<file path="src/rtl/pc_sequencer_if.sv">
// Purpose: fetch-control bundle between hazard/EX/ID control and the PC sequencer.
// Signals:
//   fetch_stall                 hazard unit holds fetch
//   branch_valid/zero/addr      EX-stage branch resolution and target
//   jump_valid/addr             ID-stage jump resolution and target
//   pc, pc_plus4                current fetch address and its sequential successor
//   fetch_valid, flush          fetch qualifier and IF/ID squash
//   misalign                    accepted redirect target had nonzero low bits
// master: control side that drives requests; slave: the sequencer.
interface pc_sequencer_if #(
    parameter int unsigned ADDR_W = 32
);
    logic              fetch_stall;
    logic              branch_valid;
    logic              branch_zero;
    logic [ADDR_W-1:0] branch_addr;
    logic              jump_valid;
    logic [ADDR_W-1:0] jump_addr;
    logic [ADDR_W-1:0] pc;
    logic [ADDR_W-1:0] pc_plus4;
    logic              fetch_valid;
    logic              flush;
    logic              misalign;

    modport master (
        output fetch_stall, branch_valid, branch_zero, branch_addr,
               jump_valid, jump_addr,
        input  pc, pc_plus4, fetch_valid, flush, misalign
    );

    modport slave (
        input  fetch_stall, branch_valid, branch_zero, branch_addr,
               jump_valid, jump_addr,
        output pc, pc_plus4, fetch_valid, flush, misalign
    );
endinterface

</file>
<file path="src/rtl/pc_sequencer.sv">
// Purpose: owns the program counter and selects the next fetch address among
// PC+4, a taken branch target and a jump target, holding a redirect that
// resolves while fetch is stalled until the stall releases.
// Ports:
//   clk    system clock, rising edge
//   rst_n  asynchronous active-low reset
//   bus    pc_sequencer_if.slave (stall/branch/jump in; pc, pc_plus4,
//          fetch_valid, flush, misalign out)
module pc_sequencer #(
    parameter int unsigned      ADDR_W   = 32,
    parameter logic [ADDR_W-1:0] RESET_PC = '0
) (
    input  logic         clk,
    input  logic         rst_n,
    pc_sequencer_if.slave bus
);

    typedef enum logic [1:0] {
        ST_BOOT = 2'b00,
        ST_RUN  = 2'b01,
        ST_HOLD = 2'b10
    } state_e;

    state_e            state_q, state_d;
    logic [ADDR_W-1:0] pc_q, pc_d;
    logic [ADDR_W-1:0] pend_q, pend_d;

    logic              take_br;
    logic              redir;
    logic [ADDR_W-1:0] target_raw;
    logic [ADDR_W-1:0] target;
    logic [ADDR_W-1:0] pc_plus4;
    logic              fetch_valid;
    logic              flush;
    logic              misalign;

    // Redirect decode: the branch is the older instruction, so it wins over a jump.
    always_comb begin
        take_br    = bus.branch_valid & bus.branch_zero;
        redir      = take_br | bus.jump_valid;
        target_raw = take_br ? bus.branch_addr : bus.jump_addr;
        target     = {target_raw[ADDR_W-1:2], 2'b00};
    end

    assign pc_plus4 = pc_q + ADDR_W'(4);

    // State register.
    always_ff @(posedge clk or negedge rst_n) begin
        if (!rst_n) begin
            state_q <= ST_BOOT;
        end else begin
            state_q <= state_d;
        end
    end

    // PC and pending-redirect registers.
    always_ff @(posedge clk or negedge rst_n) begin
        if (!rst_n) begin
            pc_q   <= RESET_PC;
            pend_q <= '0;
        end else begin
            pc_q   <= pc_d;
            pend_q <= pend_d;
        end
    end

    // Next-state and next-PC selection.
    always_comb begin
        state_d = state_q;
        pc_d    = pc_q;
        pend_d  = pend_q;
        unique case (state_q)
            ST_BOOT: begin
                state_d = ST_RUN;
            end
            ST_RUN: begin
                if (redir && bus.fetch_stall) begin
                    pend_d  = target;
                    state_d = ST_HOLD;
                end else if (redir) begin
                    pc_d = target;
                end else if (!bus.fetch_stall) begin
                    pc_d = pc_plus4;
                end
            end
            ST_HOLD: begin
                // Newest redirect replaces the pending one; no +4 step while holding.
                if (redir && bus.fetch_stall) begin
                    pend_d = target;
                end else if (redir) begin
                    pc_d    = target;
                    state_d = ST_RUN;
                end else if (!bus.fetch_stall) begin
                    pc_d    = pend_q;
                    state_d = ST_RUN;
                end
            end
            default: begin
                state_d = ST_BOOT;
            end
        endcase
    end

    // Output decode; a redirect is only accepted in RUN or HOLD.
    always_comb begin
        fetch_valid = 1'b0;
        flush       = 1'b0;
        misalign    = 1'b0;
        unique case (state_q)
            ST_RUN: begin
                fetch_valid = 1'b1;
                flush       = redir;
                misalign    = redir & (target_raw[1:0] != 2'b00);
            end
            ST_HOLD: begin
                flush    = redir;
                misalign = redir & (target_raw[1:0] != 2'b00);
            end
            default: begin
                fetch_valid = 1'b0;
            end
        endcase
    end

    assign bus.pc          = pc_q;
    assign bus.pc_plus4    = pc_plus4;
    assign bus.fetch_valid = fetch_valid;
    assign bus.flush       = flush;
    assign bus.misalign    = misalign;

endmodule

</file>
<file path="src/flat_wrapper.sv">
// flat-port wrapper written by rule: the top's interface ports become plain ports
module pc_sequencer_flat 
#(
    parameter int unsigned      ADDR_W   = 32,
    parameter logic [ADDR_W-1:0] RESET_PC = '0
)
  (clk, rst_n, bus_fetch_stall, bus_branch_valid, bus_branch_zero, bus_branch_addr, bus_jump_valid, bus_jump_addr, bus_pc, bus_pc_plus4, bus_fetch_valid, bus_flush, bus_misalign);
  pc_sequencer_if #(.ADDR_W(ADDR_W)) bus_i ();
  input  logic clk;
  input  logic rst_n;
  input wire logic [$bits(bus_i.fetch_stall)-1:0] bus_fetch_stall;
  input wire logic [$bits(bus_i.branch_valid)-1:0] bus_branch_valid;
  input wire logic [$bits(bus_i.branch_zero)-1:0] bus_branch_zero;
  input wire logic [$bits(bus_i.branch_addr)-1:0] bus_branch_addr;
  input wire logic [$bits(bus_i.jump_valid)-1:0] bus_jump_valid;
  input wire logic [$bits(bus_i.jump_addr)-1:0] bus_jump_addr;
  output wire logic [$bits(bus_i.pc)-1:0] bus_pc;
  output wire logic [$bits(bus_i.pc_plus4)-1:0] bus_pc_plus4;
  output wire logic [$bits(bus_i.fetch_valid)-1:0] bus_fetch_valid;
  output wire logic [$bits(bus_i.flush)-1:0] bus_flush;
  output wire logic [$bits(bus_i.misalign)-1:0] bus_misalign;
  assign bus_i.fetch_stall = bus_fetch_stall;
  assign bus_i.branch_valid = bus_branch_valid;
  assign bus_i.branch_zero = bus_branch_zero;
  assign bus_i.branch_addr = bus_branch_addr;
  assign bus_i.jump_valid = bus_jump_valid;
  assign bus_i.jump_addr = bus_jump_addr;
  assign bus_pc = bus_i.pc;
  assign bus_pc_plus4 = bus_i.pc_plus4;
  assign bus_fetch_valid = bus_i.fetch_valid;
  assign bus_flush = bus_i.flush;
  assign bus_misalign = bus_i.misalign;
  pc_sequencer #(.ADDR_W(ADDR_W), .RESET_PC(RESET_PC)) u_core (.clk(clk), .rst_n(rst_n), .bus(bus_i));
endmodule
</file>
<file path="config.mk">
export PLATFORM = ihp-sg13g2
export DESIGN_NAME = pc_sequencer_flat
export DESIGN_NICKNAME = d
export VERILOG_FILES = /design/src/rtl/pc_sequencer_if.sv /design/src/rtl/pc_sequencer.sv /design/src/flat_wrapper.sv
export SDC_FILE = /design/constraint.sdc
export NUM_CORES = 1
export LEC_CHECK = 0
export BUFFER_PORTS_ARGS = -buffer_cell sg13g2_buf_1
export CORE_ASPECT_RATIO = 0.75
export CORE_MARGIN = 20
export CORE_UTILIZATION = 46
export DETAILED_ROUTE_END_ITERATION = 8
export MAX_ROUTING_LAYER = Metal4
export PLACE_DENSITY = 0.75
export SYNTH_ARGS = -nofsm -noshare
export SYNTH_HDL_FRONTEND = slang
export SYNTH_SLANG_ARGS = --single-unit
</file>
<file path="constraint.sdc">
create_clock -name clk -period 1.7 [get_ports clk]
set_input_delay 0.34 -clock clk [delete_from_list [all_inputs] [get_ports clk]]
set_output_delay 0.34 -clock clk [all_outputs]
set_load 0.01 [all_outputs]
</file>
<file path="ihp-sg13g2_excerpts/config.mk">
# Excerpt of ihp-sg13g2/config.mk
# The design's config.mk overrides what is set with ?=.
export DONT_USE_CELLS += \
sg13g2_lgcp_1 \
sg13g2_sighold \
sg13g2_slgcp_1 \
sg13g2_dfrbp_2
export CORE_MARGIN ?= 17.5
export PLACE_DENSITY ?= 0.65
export MIN_ROUTING_LAYER    ?= Metal2
export MAX_ROUTING_LAYER    ?= Metal5
</file>
<file path="ihp-sg13g2_excerpts/tech.lef">
# Excerpt of ihp-sg13g2/lef/sg13g2_tech.lef
LAYER Metal2
  TYPE ROUTING ;
  DIRECTION VERTICAL ;
  PITCH 0.48 ;
  WIDTH 0.20 ;
END Metal2
LAYER Metal3
  TYPE ROUTING ;
  DIRECTION HORIZONTAL ;
  PITCH 0.42 ;
  WIDTH 0.20 ;
END Metal3
LAYER Metal4
  TYPE ROUTING ;
  DIRECTION VERTICAL ;
  PITCH 0.48 ;
  WIDTH 0.20 ;
END Metal4
LAYER Metal5
  TYPE ROUTING ;
  DIRECTION HORIZONTAL ;
  PITCH 0.42 ;
  WIDTH 0.20 ;
END Metal5
# Excerpt of ihp-sg13g2/lef/sg13g2_stdcell.lef
SITE CoreSite
  CLASS CORE ;
  SIZE 0.48 BY 3.78 ;
END CoreSite
</file>
<file path="ihp-sg13g2_excerpts/setRC.tcl">
# Excerpt of ihp-sg13g2/setRC.tcl
# Resistance in kohm and capacitance in pF, per um of wire. Final timing uses extracted values instead.
set_layer_rc -layer Metal2 -resistance 2.53519E-03 -capacitance 1.69121E-04
set_layer_rc -layer Metal3 -resistance 1.54329E-03 -capacitance 1.82832E-04
set_layer_rc -layer Metal4 -resistance 6.31424E-04 -capacitance 1.66454E-04
set_layer_rc -layer Metal5 -resistance 6.84051E-04 -capacitance 8.57431E-05
set_wire_rc -signal -resistance 2.07259E-03 -capacitance 1.73072E-04
set_wire_rc -clock -resistance 2.48603E-03 -capacitance 1.44812E-04
</file>
<file path="ihp-sg13g2_excerpts/cells.lib">
/* Parts of the Liberty data used for synthesis and timing (excerpt, values as in the source). It
   holds, for a selection of cell families, the type with the most total area after synthesis of run
   1. It also covers part of the worst setup path after layout of run 1. Some of that path's arcs
   have their delay table, in full. Other cells, attributes and tables are omitted. */
/* ihp-sg13g2/lib/sg13g2_stdcell_typ_1p20V_25C.lib */
library (sg13g2_stdcell_typ_1p20V_25C) {
  delay_model : table_lookup;
  capacitive_load_unit (1,pf);
  leakage_power_unit : "1pW";
  time_unit : "1ns";
  voltage_unit : "1V";
  nom_temperature : 25;
  nom_voltage : 1.2;
  operating_conditions (sg13g2_stdcell_typ_1p20V_25C) {
    process : 1;
    temperature : 25;
    voltage : 1.2;
  }
  lu_table_template (TIMING_DELAY_7x7ds1) {
    variable_1 : input_net_transition;
    variable_2 : total_output_net_capacitance;
  }
  cell (sg13g2_a21oi_1) {
    area : 9.072;
    cell_leakage_power : 114.477;
    pin (Y) {
      direction : "output";
      function : "!((A1*A2)+B1)";
    }
    pin (A1) {
      direction : "input";
      capacitance : 0.00301392;
      rise_capacitance : 0.00298592;
      fall_capacitance : 0.00304192;
    }
    pin (A2) {
      direction : "input";
      capacitance : 0.00304949;
      rise_capacitance : 0.00309582;
      fall_capacitance : 0.00300316;
    }
    pin (B1) {
      direction : "input";
      capacitance : 0.00287829;
      rise_capacitance : 0.0029488;
      fall_capacitance : 0.00280779;
    }
  }
  cell (sg13g2_and4_1) {
    area : 14.5152;
    pin (X) {
      direction : "output";
      function : "(A*B*C*D)";
      timing () {
        related_pin : "C";
        timing_sense : positive_unate;
        timing_type : combinational;
        cell_rise (TIMING_DELAY_7x7ds1) {
          index_1 ("0.0186, 0.0966, 0.174, 0.3294, 0.6408, 1.263, 2.5074");
          index_2 ("0.001, 0.0234, 0.039, 0.0648, 0.108, 0.18, 0.3");
          values ( \
            "0.135677, 0.218892, 0.264012, 0.336482, 0.456441, 0.65585, 0.988265", \
            "0.163985, 0.247489, 0.292928, 0.36531, 0.48539, 0.684994, 1.01794", \
            "0.185561, 0.270213, 0.315775, 0.388469, 0.508559, 0.708161, 1.04128", \
            "0.219531, 0.307341, 0.353256, 0.42628, 0.546785, 0.74646, 1.07889", \
            "0.270197, 0.363509, 0.410133, 0.483019, 0.603446, 0.803371, 1.13614", \
            "0.337828, 0.445484, 0.495133, 0.56716, 0.688023, 0.887675, 1.21953", \
            "0.431613, 0.562597, 0.6174, 0.694354, 0.817206, 1.01706, 1.35046" \
          );
        }
      }
    }
    pin (A) {
      direction : "input";
      capacitance : 0.00236977;
      rise_capacitance : 0.0023564;
      fall_capacitance : 0.00238314;
    }
    pin (B) {
      direction : "input";
      capacitance : 0.00249579;
      rise_capacitance : 0.00253026;
      fall_capacitance : 0.00246131;
    }
    pin (C) {
      direction : "input";
      capacitance : 0.00249119;
      rise_capacitance : 0.00253497;
      fall_capacitance : 0.00244741;
    }
    pin (D) {
      direction : "input";
      capacitance : 0.00249915;
      rise_capacitance : 0.00255237;
      fall_capacitance : 0.00244592;
    }
  }
  cell (sg13g2_dfrbpq_1) {
    area : 48.9888;
    cell_leakage_power : 510.516;
    pin (Q) {
      direction : "output";
      function : "IQ";
      timing () {
        related_pin : "CLK";
        timing_sense : non_unate;
        timing_type : rising_edge;
        cell_rise (TIMING_DELAY_7x7ds1) {
          index_1 ("0.0186, 0.0966, 0.174, 0.3294, 0.6408, 1.263, 2.5074");
          index_2 ("0.001, 0.0234, 0.039, 0.0648, 0.108, 0.18, 0.3");
          values ( \
            "0.156312, 0.221556, 0.264872, 0.336742, 0.456284, 0.655461, 0.98727", \
            "0.193883, 0.259702, 0.303134, 0.374646, 0.494267, 0.693571, 1.02603", \
            "0.219552, 0.28525, 0.328671, 0.400172, 0.519756, 0.718981, 1.05283", \
            "0.258003, 0.323679, 0.367198, 0.438686, 0.558207, 0.75734, 1.0894", \
            "0.313349, 0.378983, 0.422406, 0.494019, 0.613563, 0.812697, 1.14462", \
            "0.389671, 0.455303, 0.498808, 0.570266, 0.689911, 0.889149, 1.22102", \
            "0.492522, 0.55849, 0.601935, 0.673454, 0.793027, 0.992345, 1.32417" \
          );
        }
      }
    }
    pin (CLK) {
      direction : "input";
      capacitance : 0.00276968;
      rise_capacitance : 0.00296935;
      fall_capacitance : 0.00253673;
    }
    pin (D) {
      direction : "input";
      capacitance : 0.00141962;
      rise_capacitance : 0.00140953;
      fall_capacitance : 0.00142972;
    }
    pin (RESET_B) {
      direction : "input";
      capacitance : 0.00508666;
      rise_capacitance : 0.00509659;
      fall_capacitance : 0.00507838;
    }
    ff (IQ,IQN) {
      clear : "RESET_B'";
      clocked_on : "CLK";
      next_state : "D";
    }
  }
  cell (sg13g2_nor2_1) {
    area : 7.2576;
    cell_leakage_power : 82.9235;
    pin (Y) {
      direction : "output";
      function : "!(A+B)";
    }
    pin (A) {
      direction : "input";
      capacitance : 0.00304068;
      rise_capacitance : 0.00301218;
      fall_capacitance : 0.00306918;
    }
    pin (B) {
      direction : "input";
      capacitance : 0.00291906;
      rise_capacitance : 0.00299277;
      fall_capacitance : 0.00284534;
    }
  }
  cell (sg13g2_o21ai_1) {
    area : 9.072;
    cell_leakage_power : 126.64;
    pin (Y) {
      direction : "output";
      function : "!((A1+A2)*B1)";
    }
    pin (A1) {
      direction : "input";
      capacitance : 0.00337155;
      rise_capacitance : 0.00346418;
      fall_capacitance : 0.00327892;
    }
    pin (A2) {
      direction : "input";
      capacitance : 0.0033406;
      rise_capacitance : 0.00352754;
      fall_capacitance : 0.00315366;
    }
    pin (B1) {
      direction : "input";
      capacitance : 0.00320963;
      rise_capacitance : 0.00329962;
      fall_capacitance : 0.00311964;
    }
  }
}
</file>
Cells and area after synthesis of run 1, for the excerpt's cell types
cells by type
  cell type         count  area (um2)
  dfrbpq_1          62     3037.3
  o21ai_1           76     689.5
  a21oi_1           53     480.8
  nor2_1            57     413.7
  and4_1            4      58.1
  other types (27)  329    3238.3
  total             581    7917.6

Slew, load and delay along the final worst setup path of run 1
Loads are pin plus wire capacitance. Wire resistance can move a delay away from a plain table lookup.

start of the path
  path type = register to output
  launch clock arrival = 0.2897 ns

arcs
  cell type  arc       edges         wire delay to the input (ns)  input slew (ns)  load capacitance (pF)  arc delay (ns)
  dfrbpq_1   CLK to Q  rise to rise  0.0000                        0.0273           0.0185                 0.2114
  and4_1     C to X    rise to rise  0.0002                        0.0828           0.0201                 0.2298
  nand4_1    C to Y    rise to fall  0.0004                        0.1045           0.0078                 0.1624
  buf_2      A to X    fall to fall  0.0001                        0.1253           0.0259                 0.1404
  buf_8      A to X    fall to fall  0.0004                        0.0537           0.0148                 0.0846
  nor3_2     C to Y    fall to rise  0.0002                        0.0222           0.0146                 0.1089
  xnor2_1    A to Y    rise to rise  0.0002                        0.1248           0.0046                 0.1226
  buf_2      A to X    rise to rise  0.0000                        0.0754           0.0140                 0.1033

at the end point
  arrival time = 1.4550 ns
  required time = 1.3600 ns
  slack = -0.0950 ns

==> impl_metrics.env, run 1 <==
export IMPL_ys_ff_latch=62
export IMPL_cpMostUsedCell="buf_2"
export IMPL_tightest_slew_ns=0.286
export IMPL_required_ns=1.36
export IMPL_violations="fanout limit, setup timing"
export IMPL_synthCells=581
export IMPL_wl_mm=24.4
export IMPL_fmax_ghz=0.557
export IMPL_grt_max_degree=17
export IMPL_synth_warnings=1
export IMPL_root_buffer="buf_8"
export IMPL_ff2ff_setup_slack_ns=0
export IMPL_cts_made_buffers=17
export IMPL_whs_path_depth=2
export IMPL_routedWlPerCell_um=29.0
export IMPL_final_nets=912
export IMPL_wl_metal4_mm=1.29
export IMPL_finalCoreUtilization_pct=64.3
export IMPL_synthSimpleGateAreaFrac_pct=26.7
export IMPL_die_area_um2=29400
export IMPL_antenna_left=0
export IMPL_cts_max_level=4
export IMPL_num_rows=29
export IMPL_crit_family="simple AND/OR/NAND/NOR gates"
export IMPL_fin_setup_tns_ns=-0.589
export IMPL_first_pass_iters=5
export IMPL_skew_ns=0.00649
export IMPL_crit_buf_inv=3
export IMPL_irDropWorstVdd_v=0.0173
export IMPL_initial_core_util_pct=47.8
export IMPL_die_h_um=154
export IMPL_area_delta_synth_final_pct=34.7
export IMPL_vias=5242
export IMPL_num_tap_cells=0
export IMPL_slowest_delay_ns=0.23
export IMPL_min_to="u_core.state_q[1]"
export IMPL_status="finished with violations"
export IMPL_antenna_cells=0
export IMPL_fp_coreArea_um2=16600
export IMPL_slowest_stage="and4_1"
export IMPL_setup_ws_ns=-0.0950
export IMPL_drc=0
export IMPL_synthesis_area_um2=7920
export IMPL_multi_input_area_um2=4330
export IMPL_dieWidth_um=191
export IMPL_reg2reg_depth=13
export IMPL_power_total_w=0.00678
export IMPL_wl_metal3_mm=11.8
export IMPL_max_cap_violations=0
export IMPL_min_period_ns=1.79
export IMPL_critPathMaxFanout=4
export IMPL_portBuffers=132
export IMPL_grt_pass1_vias=5294
export IMPL_r2r_start="u_core.bus.pc[19]"
export IMPL_track_usage_pct=15.3
export IMPL_rsz0062_at_grt="yes"
export IMPL_fin_crit_sh_pct=106
export IMPL_via_per_inst=6.23
export IMPL_report_final_slew_viol_count=0
export IMPL_hp_class="in -> reg"
export IMPL_overflow=0
export IMPL_num_io_pins=137
export IMPL_final_layout_size_suffix_gt1_share_pct=10.8
export IMPL_register_area_um2=3040
export IMPL_dr_first_iter_drc_count=490
export IMPL_cellPowerDensity_nw_per_um2=635
export IMPL_arrival_ns=1.45
export IMPL_leakagePower_nw=439
export IMPL_grt_pass1_wl_mm=36.7
export IMPL_fin_hold_ws_ns=0.271
export IMPL_drv_fanout=1
export IMPL_synth_mux_area_share_pct=2.29
export IMPL_clk_pin_slew_ns=0.03
export IMPL_hold_viol=0
export IMPL_start_kind="flop"
export IMPL_cp_cell_sequence="and4_1 -> nand4_1 -> buf_2 -> buf_8 -> nor3_2 -> xnor2_1 -> buf_2"
export IMPL_yosysUniqueCellTypes=32
export IMPL_gp_congestion=0.693
export IMPL_setup_violations=13
export IMPL_min_from="bus_fetch_stall"
export IMPL_synth_xor_area_share_pct=5.32
export IMPL_end_kind="primary output"
export IMPL_cts_sinks=62
export IMPL_cts_hold_buf=0
export IMPL_avgSynthCellArea_um2=13.6
export IMPL_insertion_delay_ns=0.29
export IMPL_cts_tree="done"
export IMPL_grt_antenna_before_repair=0
export IMPL_max_slew_margin_pct=88.6
export IMPL_synth_compound_area_share_pct=19.3
export IMPL_synth_comb_area_leader="simple AND/OR/NAND/NOR gates"
export IMPL_yosysSeqAreaShare_pct=38.4
export IMPL_ctsLongestPathBuffers=2
export IMPL_hpwl_mm=19.1
export IMPL_reg2reg_to="u_core.bus.pc[31]"
export IMPL_nFillCells=880
export IMPL_wl_metal2_mm=11.3
export IMPL_worst_setup_path_type="reg -> out"
export IMPL_place_ws_ns=0.0891
cell usage after synthesis:
cell / n / area share, %
nor4_1: 5 / 0.69
buf_8: 3 / 0.89
nand2_1: 48 / 4.4
nand2b_1: 8 / 0.92
xor2_1: 2 / 0.37
a221oi_1: 12 / 2.2
xnor2_1: 27 / 4.9
a21o_1: 5 / 0.80
nor2_1: 57 / 5.2
and2_1: 22 / 2.5
dfrbpq_1: 62 / 38
nand4_1: 10 / 1.4
nand3_1: 22 / 2.5
nor3_2: 1 / 0.21
inv_1: 31 / 2.1
and3_1: 7 / 1.1
and4_2: 2 / 0.41
buf_2: 9 / 1.0
nor2b_1: 11 / 1.3
a21oi_1: 53 / 6.1
o21ai_1: 76 / 8.7
a22oi_1: 11 / 1.5
nor3_1: 33 / 3.8
buf_1: 40 / 3.7
buf_4: 1 / 0.18
tielo: 1 / 0.092
and4_1: 4 / 0.73
mux2_1: 10 / 2.3
or3_1: 1 / 0.16
nor4_2: 3 / 0.82
or2_1: 1 / 0.11
nand3b_1: 3 / 0.48
area by class of cell:
| cell class | instances | area share (%) |
|---|---|---|
| Sequential cell | 62 | 28.5 |
| Timing Repair Buffer | 292 | 21.9 |
| Inverter | 31 | 1.58 |
| Clock inverter | 2 | 0.102 |
| Tie cell | 4 | 0.272 |
| Multi-Input combinational cell | 434 | 40.6 |
| Clock buffer | 17 | 7.03 |
cell families after synthesis:
group / after synthesis
simple gates: 238
compound gates: 157
buf+inv: 84
flops: 62
xor+xnor: 29
mux: 10
other cells: 1
per-layer routing:
metal,track usage [%],vias to the layer above,share of wire [%]
Metal2,25.2,2438,46
Metal1,-,2580,-
Metal3,18.9,224,48
Metal4,0.609,0,5.3
Metal5,-,-,0
cell usage in the layout (no fill, tap or decap), types with 8 or more instances in the layout:
cell type / count
o21ai_1: 76
nand4_1: 10
buf_1: 242
nand2_1: 46
xnor2_1: 27
buf_8: 9
a21oi_1: 53
a221oi_1: 12
nor3_1: 28
a22oi_1: 11
dfrbpq_1: 58
nor2_1: 54
nor2b_1: 11
buf_2: 40
inv_1: 33
nand2b_1: 8
nand3_1: 22
buf_16: 16
mux2_1: 10
and2_1: 22
flip-flops by register name, indices dropped and copies added, names as in the netlist:
register	flops
u_core.pend_q	30
u_core.bus.pc	30
u_core.state_q	2
worst max path at each step:
stage | startpoint | endpoint | slack [ns] | depth (start not counted)
after floorplan | u_core.bus.pc[2] | bus_pc_plus4[26] | 0.16 | 7
after global placement | bus_jump_valid | u_core.bus.pc[24] | 0.17 | 8
after detailed placement | u_core.bus.pc[5] | bus_pc_plus4[14] | 0.09 | 6
after CTS | u_core.bus.pc[5] | bus_pc_plus4[23] | -0.07 | 6
after global routing | u_core.bus.pc[10] | bus_pc_plus4[20] | -0.18 | 7
final | u_core.bus.pc[19] | bus_pc_plus4[29] | -0.09 | 7
metrics by stage:
stage	instances	area [um^2]
2_1_floorplan	584	7940
3_3_place_gp	768	9240
3_5_place_dp	768	9240
4_1_cts	825	10400
5_1_grt	842	10700
6_report	842	10700
report_power, final:
part	switching, W	internal [W]
Combinational	0.00116	0.000780
Sequential	0.000233	0.00263
Clock	0.000562	0.00141
Total	0.00196	0.00482
what timing repair did:
action,CTS,global route
resized for setup,33,27
endpoints found under the setup margin,22,26
pin swaps,27,29
setup buffers,38,23
worst register-to-register path, stage delays in order (launching register included):
cell and delay, ns:
dfrbpq_1 0.21, and4_1 0.23, nand4_1 0.16, buf_2 0.14, nor4_2 0.11, buf_1 0.10, buf_1 0.06, buf_1 0.06
buf_1 0.06, buf_1 0.07, buf_1 0.07, buf_2 0.08, o21ai_1 0.07, a221oi_1 0.14
Power figures use the tool's default switching activity.
==> run 2: changes to the inputs <==
--- a/constraint.sdc
+++ b/constraint.sdc
@@ -3,2 +3,2 @@
 set_output_delay 0.34 -clock clk [all_outputs]
-set_load 0.01 [all_outputs]
+set_load 0.02 [all_outputs]
==> run 2 against run 1 <==
Compared with the run above:
- the flow still finishes with violations (fanout limit, setup timing)
- cell area increased by 1.3%
- critical endpoint is now bus_pc_plus4[23]
- count of clock-buffer cells in the layout stayed put
- power increased by 3.0%
- clock skew increased by 0.00061 ns
- critical path depth rose by 1
- flip-flop and latch count unchanged
- hold slack got worse by 0.0045 ns
==> impl_metrics.env, run 2 (synthesis results as in run 1) <==
export IMPL_track_usage_pct=15.0
export IMPL_area_delta_synth_final_pct=36.5
export IMPL_tightest_slew_ns=0.339
export IMPL_first_pass_iters=4
export IMPL_skew_ns=0.00711
export IMPL_num_io_pins=137
export IMPL_wl_mm=24.2
export IMPL_required_ns=1.36
export IMPL_drc=0
export IMPL_drv_fanout=1
export IMPL_slowest_delay_ns=0.21
export IMPL_setup_violations=20
export IMPL_cts_made_buffers=17
export IMPL_gp_congestion=0.688
export IMPL_slowest_stage="dfrbpq_2"
export IMPL_end_kind="primary output"
export IMPL_hp_class="in -> reg"
export IMPL_cts_max_level=4
export IMPL_comb_power_share_pct=30.5
export IMPL_fp_coreArea_um2=16600
export IMPL_p_switching_w=0.00216
export IMPL_via_per_inst=6.11
export IMPL_arrival_ns=1.52
export IMPL_antenna_cells=0
export IMPL_setup_ws_ns=-0.162
export IMPL_fin_crit_sh_pct=110
export IMPL_grt_pass1_vias=5389
export IMPL_power_total_w=0.00698
export IMPL_max_cap_violations=0
export IMPL_switching_share_pct=30.9
export IMPL_status="finished with violations"
export IMPL_portBuffers=132
export IMPL_num_rows=29
export IMPL_final_layout_size_suffix_gt1_share_pct=11.8
export IMPL_grt_antenna_before_repair=0
export IMPL_overflow=0
export IMPL_ctsLongestPathBuffers=2
export IMPL_grt_max_degree=17
export IMPL_cp_cell_sequence="and4_2 -> nand4_1 -> buf_4 -> buf_8 -> nor4_2 -> buf_1 -> xnor2_1 -> buf_2"
export IMPL_antenna_left=0
export IMPL_initial_core_util_pct=47.8
export IMPL_hold_viol=0
export IMPL_cellPowerDensity_nw_per_um2=646
export IMPL_die_area_um2=29400
export IMPL_cp_startpoint="u_core.bus.pc[14]"
export IMPL_clk_pin_slew_ns=0.03
export IMPL_hpwl_mm=18.6
export IMPL_seqPwrFrac_pct=41.3
export IMPL_start_kind="flop"
export IMPL_mostFrequentLayoutCells="buf_1, o21ai_1, dfrbpq_1, nor2_1, a21oi_1"
export IMPL_dr_first_iter_drc_count=415
export IMPL_report_final_slew_viol_count=0
export IMPL_final_common_cell="buf_1"
export IMPL_final_nets=924
export IMPL_fmax_ghz=0.537
export IMPL_vias=5218
export IMPL_irDropWorstVdd_v=0.0127
export IMPL_rsz0062_at_grt="yes"
export IMPL_insertion_delay_ns=0.29
export IMPL_r2r_start="u_core.bus.pc[5]"
export IMPL_clkPwrFrac_pct=28.2
export IMPL_fin_setup_tns_ns=-1.76
export IMPL_leakagePower_nw=434
export IMPL_routedWlPerCell_um=28.3
export IMPL_max_slew_margin_pct=86.5
export IMPL_root_buffer="buf_8"
export IMPL_num_tap_cells=0
export IMPL_violations="fanout limit, setup timing"
export IMPL_p_int_w=0.00482
export IMPL_cts_tree="done"
export IMPL_grt_pass1_wl_mm=36.1
export IMPL_dieWidth_um=191
export IMPL_min_period_ns=1.86
export IMPL_die_h_um=154
export IMPL_min_from="bus_fetch_stall"
export IMPL_worst_setup_path_type="reg -> out"
export IMPL_cts_sinks=62
export IMPL_critPathMaxFanout=5
## run 2: cell types whose count changed in the layout (fill, tap and decap cells not counted), sizes merged
| cell | before | now |
|---|---|---|
| buf | 309 | 321 |
## run 2: cell type report
cell class,count,area [um^2]
tie,4,29.0
timing repair buffer,304,2470
sequential,62,3050
clock inverter,2,10.9
clock buffer,17,749
fill,850,5770
multi-input combinational,434,4330
inverter,31,169
## run 2: routing by layer
layer	track usage, %	vias up	wire length, um
Metal5	-	-	0
Metal4	0.381	0	1220
Metal3	18.9	225	11800
Metal2	24.5	2395	11100
Metal1	-	2598	-
## run 2: through the flow
step | area (um^2) | std cells | setup WS [ns] | hold WS [ns] | util (%)
final | 10800 | 854 | -0.162 | 0.267 | 65.2
after floorplan | 7940 | 584 | 0.0434 | 0.279 | -
after CTS | 10600 | 837 | -0.0896 | 0.247 | 64.1
after global routing | 10800 | 854 | -0.245 | 0.257 | 65.2
after detailed placement | 9340 | 769 | 0.0603 | 0.295 | 56.3
after global placement | 9340 | 769 | 0.135 | 0.292 | 56.3
## run 2: path summary, 6_finish.rpt
path	to	slack, ns	depth (start not counted)
min	u_core.state_q[1]	0.27	2
min in group asynchronous	u_core.pend_q[30]	0.50	2
max in group asynchronous	u_core.bus.pc[31]	0.88	3
min reg2reg	u_core.pend_q[28]	0.31	2
max	bus_pc_plus4[23]	-0.16	8
max reg2reg	u_core.bus.pc[9]	-0.11	17
## run 2: repair_timing
item,4_1_cts,5_1_grt
setup endpoints to repair,22,28
pin swaps,22,23
hold buffers,0,0
setup buffers,49,18
gates resized for setup,44,18
hold endpoints to repair,0,0
## run 2: critical path, delay by kind of cell, from the launching register on
family	cells	cell delay (ns)
AND/OR/NAND/NOR	3	0.45
flip-flops	1	0.21
buffers and inverters	4	0.45
XOR/XNOR	1	0.12
## run 2: power groups by stage
| stage | sequential, W | combinational [W] | clock (W) |
|---|---|---|---|
| finish | 0.00288 | 0.00213 | 0.00197 |
| floorplan | 0.00300 | 0.00108 | 0 |
| detailed placement | 0.00287 | 0.00198 | 0 |
| global route | 0.00292 | 0.00231 | 0.00204 |
| CTS | 0.00287 | 0.00206 | 0.00197 |
| global placement | 0.00285 | 0.00194 | 0 |
==> run 3: changes to the inputs <==
- TNS_END_PERCENT: unset -> 1
==> run 3 against run 2 <==
Compared with the run above:
- the run still ends with fanout limit, setup timing unresolved
- clock power hardly changed
- sequential power about the same
- global-route usage fell by 0.54 points
- largest power group unchanged
==> impl_metrics.env, run 3 (synthesis results as in run 1) <==
export IMPL_status="finished with violations"
export IMPL_violations="fanout limit, setup timing"
export IMPL_max_slew_margin_pct=87.2
export IMPL_hold_viol=0
export IMPL_finalInstanceArea_um2=10500
export IMPL_fp_coreArea_um2=16600
export IMPL_required_ns=1.36
export IMPL_grt_pass1_wl_mm=34.8
export IMPL_cellPowerDensity_nw_per_um2=663
export IMPL_end_kind="primary output"
export IMPL_dpl_cell_area_um2=9340
export IMPL_power_total_w=0.00693
export IMPL_grt_busiest_layer="Metal2"
export IMPL_mostFrequentLayoutCells="buf_1, o21ai_1, dfrbpq_1, nor2_1, a21oi_1"
export IMPL_use_metal2_pct=23.2
export IMPL_ctsLongestPathBuffers=2
export IMPL_portBuffers=132
export IMPL_root_buffer="buf_8"
export IMPL_ff2ff_setup_slack_ns=-0.05
export IMPL_initial_core_util_pct=47.8
export IMPL_stdcell_count=812
export IMPL_gp_congestion=0.688
export IMPL_worst_setup_path_type="reg -> out"
export IMPL_grt_pass1_vias=5219
export IMPL_nFillCells=891
export IMPL_drv_fanout=1
export IMPL_min_from="bus_fetch_stall"
export IMPL_tightest_slew_ns=0.320
export IMPL_cts_tree="done"
export IMPL_overflow=0
export IMPL_fmax_ghz=0.544
export IMPL_min_period_ns=1.84
export IMPL_die_area_um2=29400
export IMPL_num_rows=29
export IMPL_max_cap_violations=0
export IMPL_num_io_pins=137
export IMPL_start_kind="flop"
export IMPL_critPathMaxFanout=6
export IMPL_min_to="u_core.state_q[1]"
export IMPL_leakagePower_nw=447
export IMPL_dr_first_iter_drc_count=361
export IMPL_track_usage_pct=14.4
export IMPL_use_metal4_pct=0.183
export IMPL_register_area_um2=3040
export IMPL_dieWidth_um=191
export IMPL_grt_max_degree=17
export IMPL_post_place_cells=769
export IMPL_cts_made_buffers=17
export IMPL_use_metal3_pct=18.7
export IMPL_antenna_cells=0
export IMPL_num_tap_cells=0
export IMPL_hp_class="in -> reg"
export IMPL_antenna_left=0
export IMPL_whs_path_depth=2
export IMPL_skew_ns=0.00966
export IMPL_vias=5009
export IMPL_final_common_cell="buf_1"
export IMPL_reg2reg_depth=14
export IMPL_drc=0
export IMPL_rsz0062_at_grt="yes"
export IMPL_routedWlPerCell_um=28.3
export IMPL_r2r_start="u_core.bus.pc[10]"
export IMPL_clk_pin_slew_ns=0.03
export IMPL_area_delta_synth_final_pct=32.0
export IMPL_place_ws_ns=0.0603
export IMPL_cts_sinks=62
export IMPL_report_final_slew_viol_count=0
export IMPL_cts_max_level=4
export IMPL_arrival_ns=1.50
export IMPL_insertion_delay_ns=0.30
export IMPL_final_nets=882
export IMPL_multi_input_area_um2=4320
export IMPL_first_pass_iters=5
export IMPL_irDropWorstVdd_v=0.00682
export IMPL_setup_ws_ns=-0.138
export IMPL_via_per_inst=6.17
export IMPL_reg2reg_to="u_core.bus.pc[23]"
export IMPL_grt_antenna_before_repair=0
export IMPL_die_h_um=154
export IMPL_fin_crit_sh_pct=108
export IMPL_final_layout_size_suffix_gt1_share_pct=10.8
export IMPL_wl_mm=23.0
export IMPL_hpwl_mm=18.6
export IMPL_setup_violations=20
run 3: changes by cell type in the layout (fill, tap and decap cells not counted), sizes merged:
cell / change
buf: -42
run 3: worst max-delay path by stage:
stage	start	endpoint	slack [ns]
6_report	u_core.bus.pc[10]	bus_pc_plus4[22]	-0.14
5_1_grt	u_core.bus.pc[10]	bus_pc_plus4[22]	-0.22
4_1_cts	u_core.bus.pc[10]	bus_pc_plus4[30]	-0.09
3_5_place_dp	u_core.bus.pc[14]	bus_pc_plus4[26]	0.06
3_3_place_gp	u_core.bus.pc[14]	bus_pc_plus4[20]	0.14
2_1_floorplan	u_core.bus.pc[2]	bus_pc_plus4[26]	0.04
run 3: stage by stage:
stage | hold WS, ns | setup TNS, ns | utilization [%]
after detailed placement | 0.295 | 0 | 56.3
after global placement | 0.292 | 0 | 56.3
after CTS | 0.247 | -0.739 | 62.5
final | 0.263 | -1.47 | 63.1
after floorplan | 0.279 | 0 | -
after global routing | 0.257 | -3.26 | 63.1
run 3: what timing repair did:
| item | in CTS | in global routing |
|---|---|---|
| gates resized for setup | 43 | 7 |
| gates cloned | 0 | 0 |
| endpoints found under the setup margin | 22 | 23 |
| setup buffers | 16 | 9 |
| pin swaps | 14 | 10 |
| hold buffers | 0 | 0 |
run 3: cell type report:
cell class              instances  area share, %
clock buffers                  17           7.17
clock inverters                 2          0.104
inverters                      31           1.61
multi-input cells             434           41.4
flip-flops and latches         62           29.1
tie cells                       4          0.278
repair buffers                262           20.3
run 3: report_power, final:
part | internal (W) | switching, W | total, W
clock | 0.00141 | 0.000554 | 0.00196
combinational | 0.000761 | 0.00133 | 0.00209
sequential | 0.00263 | 0.000248 | 0.00288
run 3: routing by layer:
layer | routed length (um) | vias up
Metal1 | - | 2521
Metal2 | 10400 | 2314
Metal3 | 11700 | 174
Metal4 | 968 | 0
Metal5 | 0 | -
run 3: critical path, cell delays in order (launching register included):
cell and delay (ns):
dfrbpq_1 0.18, and4_1 0.23, nand4_1 0.14, buf_4 0.13, buf_8 0.08, buf_1 0.09
nor3_2 0.12, xnor2_1 0.12, buf_2 0.12
